[src/rtl/gpio_input_filter_if.sv]
// Bus bundle between the GPIO register file and the input filter stage:
// raw pads and debounce configuration in, filtered level and edge pulses out.
interface gpio_input_filter_if #(
  parameter int WIDTH     = 32,
  parameter int CNT_WIDTH = 16
);
  logic [WIDTH-1:0]     gpio_in;
  logic [WIDTH-1:0]     debounce_en;
  logic [CNT_WIDTH-1:0] debounce_limit;
  logic [WIDTH-1:0]     idr;
  logic [WIDTH-1:0]     rise;
  logic [WIDTH-1:0]     fall;

  modport master (
    output gpio_in,
    output debounce_en,
    output debounce_limit,
    input  idr,
    input  rise,
    input  fall
  );

  modport slave (
    input  gpio_in,
    input  debounce_en,
    input  debounce_limit,
    output idr,
    output rise,
    output fall
  );
endinterface

[src/rtl/gpio_input_filter.sv]
// Per-pin synchronizer plus optional stability-counter debounce, producing the
// filtered IDR level and single-cycle rise/fall pulses for the status logic.
module gpio_input_filter #(
  parameter int WIDTH       = 32,
  parameter int SYNC_STAGES = 2,
  parameter int CNT_WIDTH   = 16
) (
  input  logic                 clk,
  input  logic                 rst,
  gpio_input_filter_if.slave   bus
);

  localparam logic [CNT_WIDTH-1:0] CNT_ONE = 1;

  logic [WIDTH-1:0]     sync_q [SYNC_STAGES];
  logic [WIDTH-1:0]     sync_val;
  logic [WIDTH-1:0]     s_q;
  logic [WIDTH-1:0]     s_next;
  logic [WIDTH-1:0]     rise_q;
  logic [WIDTH-1:0]     fall_q;
  logic [CNT_WIDTH-1:0] cnt_q    [WIDTH];
  logic [CNT_WIDTH-1:0] cnt_next [WIDTH];

  // Plain flop chain with nothing in between, so each stage has a full cycle to resolve.
  always_ff @(posedge clk) begin
    if (rst) begin
      for (int k = 0; k < SYNC_STAGES; k++) begin
        sync_q[k] <= '0;
      end
    end else begin
      sync_q[0] <= bus.gpio_in;
      for (int k = 1; k < SYNC_STAGES; k++) begin
        sync_q[k] <= sync_q[k-1];
      end
    end
  end

  assign sync_val = sync_q[SYNC_STAGES-1];

  // The >= compare lets the limit drop mid-count without the counter wrapping.
  always_comb begin
    s_next = s_q;
    for (int i = 0; i < WIDTH; i++) begin
      cnt_next[i] = '0;
      if (!bus.debounce_en[i]) begin
        s_next[i] = sync_val[i];
      end else if (sync_val[i] != s_q[i]) begin
        if (cnt_q[i] >= bus.debounce_limit) begin
          s_next[i] = sync_val[i];
        end else begin
          cnt_next[i] = cnt_q[i] + CNT_ONE;
        end
      end
    end
  end

  always_ff @(posedge clk) begin
    if (rst) begin
      s_q    <= '0;
      rise_q <= '0;
      fall_q <= '0;
      for (int i = 0; i < WIDTH; i++) begin
        cnt_q[i] <= '0;
      end
    end else begin
      s_q    <= s_next;
      rise_q <= ~s_q & s_next;
      fall_q <= s_q & ~s_next;
      for (int i = 0; i < WIDTH; i++) begin
        cnt_q[i] <= cnt_next[i];
      end
    end
  end

  assign bus.idr  = s_q;
  assign bus.rise = rise_q;
  assign bus.fall = fall_q;

endmodule

[src/flat_wrapper.sv]
// flat-port wrapper written by rule: the top's interface ports become plain ports
module gpio_input_filter_flat 
#(
  parameter int WIDTH       = 32,
  parameter int SYNC_STAGES = 2,
  parameter int CNT_WIDTH   = 16
)
  (clk, rst, bus_gpio_in, bus_debounce_en, bus_debounce_limit, bus_idr, bus_rise, bus_fall);
  gpio_input_filter_if #(.WIDTH(WIDTH), .CNT_WIDTH(CNT_WIDTH)) bus_i ();
  input  logic clk;
  input  logic rst;
  input wire logic [$bits(bus_i.gpio_in)-1:0] bus_gpio_in;
  input wire logic [$bits(bus_i.debounce_en)-1:0] bus_debounce_en;
  input wire logic [$bits(bus_i.debounce_limit)-1:0] bus_debounce_limit;
  output wire logic [$bits(bus_i.idr)-1:0] bus_idr;
  output wire logic [$bits(bus_i.rise)-1:0] bus_rise;
  output wire logic [$bits(bus_i.fall)-1:0] bus_fall;
  assign bus_i.gpio_in = bus_gpio_in;
  assign bus_i.debounce_en = bus_debounce_en;
  assign bus_i.debounce_limit = bus_debounce_limit;
  assign bus_idr = bus_i.idr;
  assign bus_rise = bus_i.rise;
  assign bus_fall = bus_i.fall;
  gpio_input_filter #(.WIDTH(WIDTH), .SYNC_STAGES(SYNC_STAGES), .CNT_WIDTH(CNT_WIDTH)) u_core (.clk(clk), .rst(rst), .bus(bus_i));
endmodule
[config.mk]
export PLATFORM = ihp-sg13g2
export DESIGN_NAME = gpio_input_filter_flat
export DESIGN_NICKNAME = d
export VERILOG_FILES = /design/src/rtl/gpio_input_filter_if.sv /design/src/rtl/gpio_input_filter.sv /design/src/flat_wrapper.sv
export SDC_FILE = /design/constraint.sdc
export NUM_CORES = 2
export LEC_CHECK = 0
export ABC_AREA = 0
export CAP_MARGIN = 30
export CORE_MARGIN = 30
export CORE_UTILIZATION = 45
export DETAILED_ROUTE_END_ITERATION = 7
export DONT_BUFFER_PORTS = 1
export GPL_TIMING_DRIVEN = 1
export PLACE_DENSITY = 0.69
export SYNTH_ARGS = -nofsm -noshare
export SYNTH_HDL_FRONTEND = slang
export SYNTH_SLANG_ARGS = --single-unit
[constraint.sdc]
create_clock -name clk -period 3.85 [get_ports clk]
set_clock_uncertainty 0.05 [all_clocks]
set_input_delay 0.77 -clock clk [delete_from_list [all_inputs] [get_ports clk]]
set_output_delay 0.77 -clock clk [all_outputs]
set_load 0.005 [all_outputs]
==> flow_summary_export.csv <==
group,metric,value,unit
floorplanning,boundaryPins,178,
clock_tree,clk_path_buf_depth,3,
logic_synthesis,synth.avg_cell_area,15.7,µm²
cells_and_area,fin_area,0.0780,mm²
sta,rsz0062_at_grt,"false",
hold_path,hold-path-cell-count,1,
setup_path,path_class,"input port to register",
global_routing,grt_pass1_wl,215000,µm
route,viasPerCell,6.01,
global_routing,grt_max_degree,195,
floorplanning,die_area,0.222,mm²
clock_tree,cts.sinks,672,
setup_path,critPathMaxFanout,46,
outcome,status,"finished with violations",
route,vias,30152,
clock_tree,clkLatencyLatePin,0.35,ns
place,placed_area,0.0729,mm²
sta,finalCritPeriodShare,0.647,
setup_path,critPathMostFrequentCell,"buf_1",
sta,fin_setup_tns,0,ns
route,drt_first_iter_violations,1620,
route,drc,0,
setup_path,worst_setup_path_end_kind,"register",
logic_synthesis,synth_warnings,1,
clock_tree,clk_pin_slew_worst_paths,0.03,ns
clock_tree,cts_root_buffer,"buf_16",
sta,slew_violations,0,
setup_path,r2r_slack,1.87,ns
power,p_leak,5.96,µW
setup_path,timing.rr.end,"u_core.cnt_q[0][149]$_SDFF_PP0_",
floorplanning,nWellTaps,0,
hold_path,hold_path.class,"register to register",
logic_synthesis,synth.yosys.seq_area_share,0.433,
sta,fmax,401,MHz
cells_and_area,drive_gt1_frac,0.0397,
sta,max_slew_margin,0.740,
setup_path,required,4.02,ns
floorplanning,start_util,0.454,
logic_synthesis,synth-main-ff-cell,"dfrbpq_1",
logic_synthesis,synth-seq-cells,672,
route,drt_first_pass_iters,5,
setup_path,timing.rr.start,"u_core.cnt_q[0][155]$_SDFF_PP0_",
clock_tree,cts_buffers,101,
cells_and_area,antenna_cells_inserted,0,
setup_path,crit_slowest_cell,"buf_1",
cells_and_area,layout_common_cells,"dfrbpq_1, tiehi, nor2_1",
cells_and_area,multi_input_area,0.0329,mm²
power,powerDensity,211,mW/mm²
cells_and_area,num-fill-cells,9720,
hold_path,holdPathEnd,"u_core.sync_q[0][55]$_SDFF_PP0_",
floorplanning,fp.dieW,471,µm
setup_path,critPathMaxStageDelay,0.31,ns
clock_tree,postCtsHoldBufs,0,
logic_synthesis,synth_cell_types,39,
place,gp_congestion,0.489,
setup_path,critPathLaunchType,"input port",
sta,hold_violations,0,
outcome,violations,"fanout limit",
sta,fanout_violations,1,
logic_synthesis,netlist_area,0.0760,mm²
sta,setup_violations,0,
clock_tree,cts_tree,"done",
clock_tree,cts-resized-gates,0,
setup_path,crit_chain,"inv_1 -> buf_1 -> buf_1 -> o21ai_1 -> nor2_1 -> nand4_1 -> o21ai_1 -> a21o_1 -> buf_1 -> buf_1 -> nor3_1",
global_routing,grt_overflow_total,0,
floorplanning,chipHeight,471,µm
cells_and_area,nets,5086,
route,totalWireLength,144000,µm
global_routing,grt_pass1_vias,29177,
place,io_buffers,0,
setup_path,crit_arrival,2.66,ns
power,ir_drop,5.47,mV
setup_path,reg2reg_depth,8,
sta,finalCriticalPeriod,2.49,ns
sta,worst-slew-pin-transition,0.651,ns
clock_tree,post-cts-setup-buffers,0,
run,maxCapViolCount,0,
floorplanning,core_area,0.168,mm²
cells_and_area,syn_to_final_growth,2.58,%
clock_tree,htree_levels,4,
global_routing,gr-usage-all-layers,0.0828,
cells_and_area,seq_area,0.0329,mm²
global_routing,antenna_found_initial,2,
hold_path,worstHoldStart,"u_core.sync_q[0][23]$_SDFF_PP0_",
route,ant_nets,0,
place,post-dp-hpwl,102000,µm
route,wl_per_cell,28.8,µm
logic_synthesis,synthCells,4830,
floorplanning,rows,108,
## cells in the mapped netlist (21+ instances only)
cell / number / share of area
a21o_1: 33 / 0.0055
a21oi_1: 135 / 0.016
a221oi_1: 100 / 0.019
a22oi_1: 84 / 0.012
and2_1: 56 / 0.0067
and4_1: 61 / 0.012
buf_1: 319 / 0.030
buf_2: 155 / 0.018
buf_4: 116 / 0.022
buf_8: 127 / 0.039
dfrbpq_1: 672 / 0.43
inv_1: 195 / 0.014
mux2_1: 21 / 0.0050
nand2_1: 242 / 0.023
nand2b_1: 268 / 0.032
nand3_1: 153 / 0.018
nand3b_1: 30 / 0.0050
nand4_1: 84 / 0.012
nor2_1: 576 / 0.055
nor2_2: 37 / 0.0053
nor2b_1: 288 / 0.034
nor3_1: 151 / 0.018
nor4_1: 43 / 0.0062
o21ai_1: 204 / 0.024
xnor2_1: 353 / 0.067
xor2_1: 227 / 0.043
## registers in the layout (all words and copies together) (netlist names)
name / cells
u_core.bus.fall: 32
u_core.bus.idr: 32
u_core.cnt_q: 512
u_core.bus.rise: 32
u_core.sync_q: 64
## area by class of cell
cell class	count	share of cell area
Clock buffer	113	0.0657
Multi-Input combinational cell	3219	0.422
Tie cell	672	0.0625
Timing Repair Buffer	130	0.0123
Inverter	208	0.0149
Sequential cell	672	0.422
## power breakdown
group          total [µW]  internal, µW  switching, µW
registers            9550          9520           30.0
logic                 466           165            300
clock network        6420          4260           2160
## metrics by stage
stage / total power [µW] / util / setup slack (ns) / cells / hold slack, ns
3_3_place_gp: 10100 / 0.435 / 0.927 / 4901 / 0.198
4_1_cts: 16500 / 0.466 / 1.26 / 5014 / 0.197
2_1_floorplan: 10200 / - / 1.82 / 5501 / 0.196
5_1_grt: 16800 / 0.466 / 1.02 / 5014 / 0.199
6_report: 16400 / 0.466 / 1.36 / 5014 / 0.206
3_5_place_dp: 10100 / 0.435 / 0.838 / 4901 / 0.199
## critical path: cells and delay by family
kind                   cells  cell delay [ns]
and+or+nand+nor            3             0.29
buffers and inverters      5             1.01
AOI/OAI and AO/OA          3             0.56
## worst max path at each step
stage | from | endpoint | slack [ns] | depth (start not counted)
6_report | bus_debounce_limit[7] | u_core.cnt_q[1][90]$_SDFF_PP0_ | 1.36 | 11
5_1_grt | bus_debounce_limit[15] | u_core.cnt_q[0][98]$_SDFF_PP0_ | 1.02 | 9
4_1_cts | bus_debounce_limit[15] | u_core.cnt_q[1][96]$_SDFF_PP0_ | 1.26 | 10
3_5_place_dp | bus_debounce_limit[15] | u_core.cnt_q[0][97]$_SDFF_PP0_ | 0.84 | 9
3_3_place_gp | bus_debounce_limit[15] | u_core.cnt_q[0][100]$_SDFF_PP0_ | 0.93 | 9
2_1_floorplan | bus_debounce_limit[0] | u_core.cnt_q[0][38]$_SDFF_PP0_ | 1.82 | 12
## per-layer routing
| metal | share of wire | global-route usage | wire, µm | up-vias |
|---|---|---|---|---|
| Metal2 | 0.55 | 0.215 | 79800 | 13651 |
| Metal1 | - | - | - | 15678 |
| Metal3 | 0.41 | 0.123 | 58900 | 821 |
| Metal4 | 0.039 | 0.00159 | 5560 | 2 |
| Metal5 | 0.00017 | 0 | 25 | - |
## logic make-up after synthesis
logic type | Yosys count | synth area share
compound gates | 557 | 0.0772
buf+inv | 938 | 0.134
mux | 21 | 0.00501
flops | 672 | 0.433
simple gates | 2061 | 0.240
other cells | 1 | 0.0000955
xor+xnor | 580 | 0.111
No activity file was read; power rests on OpenSTA's default activity.
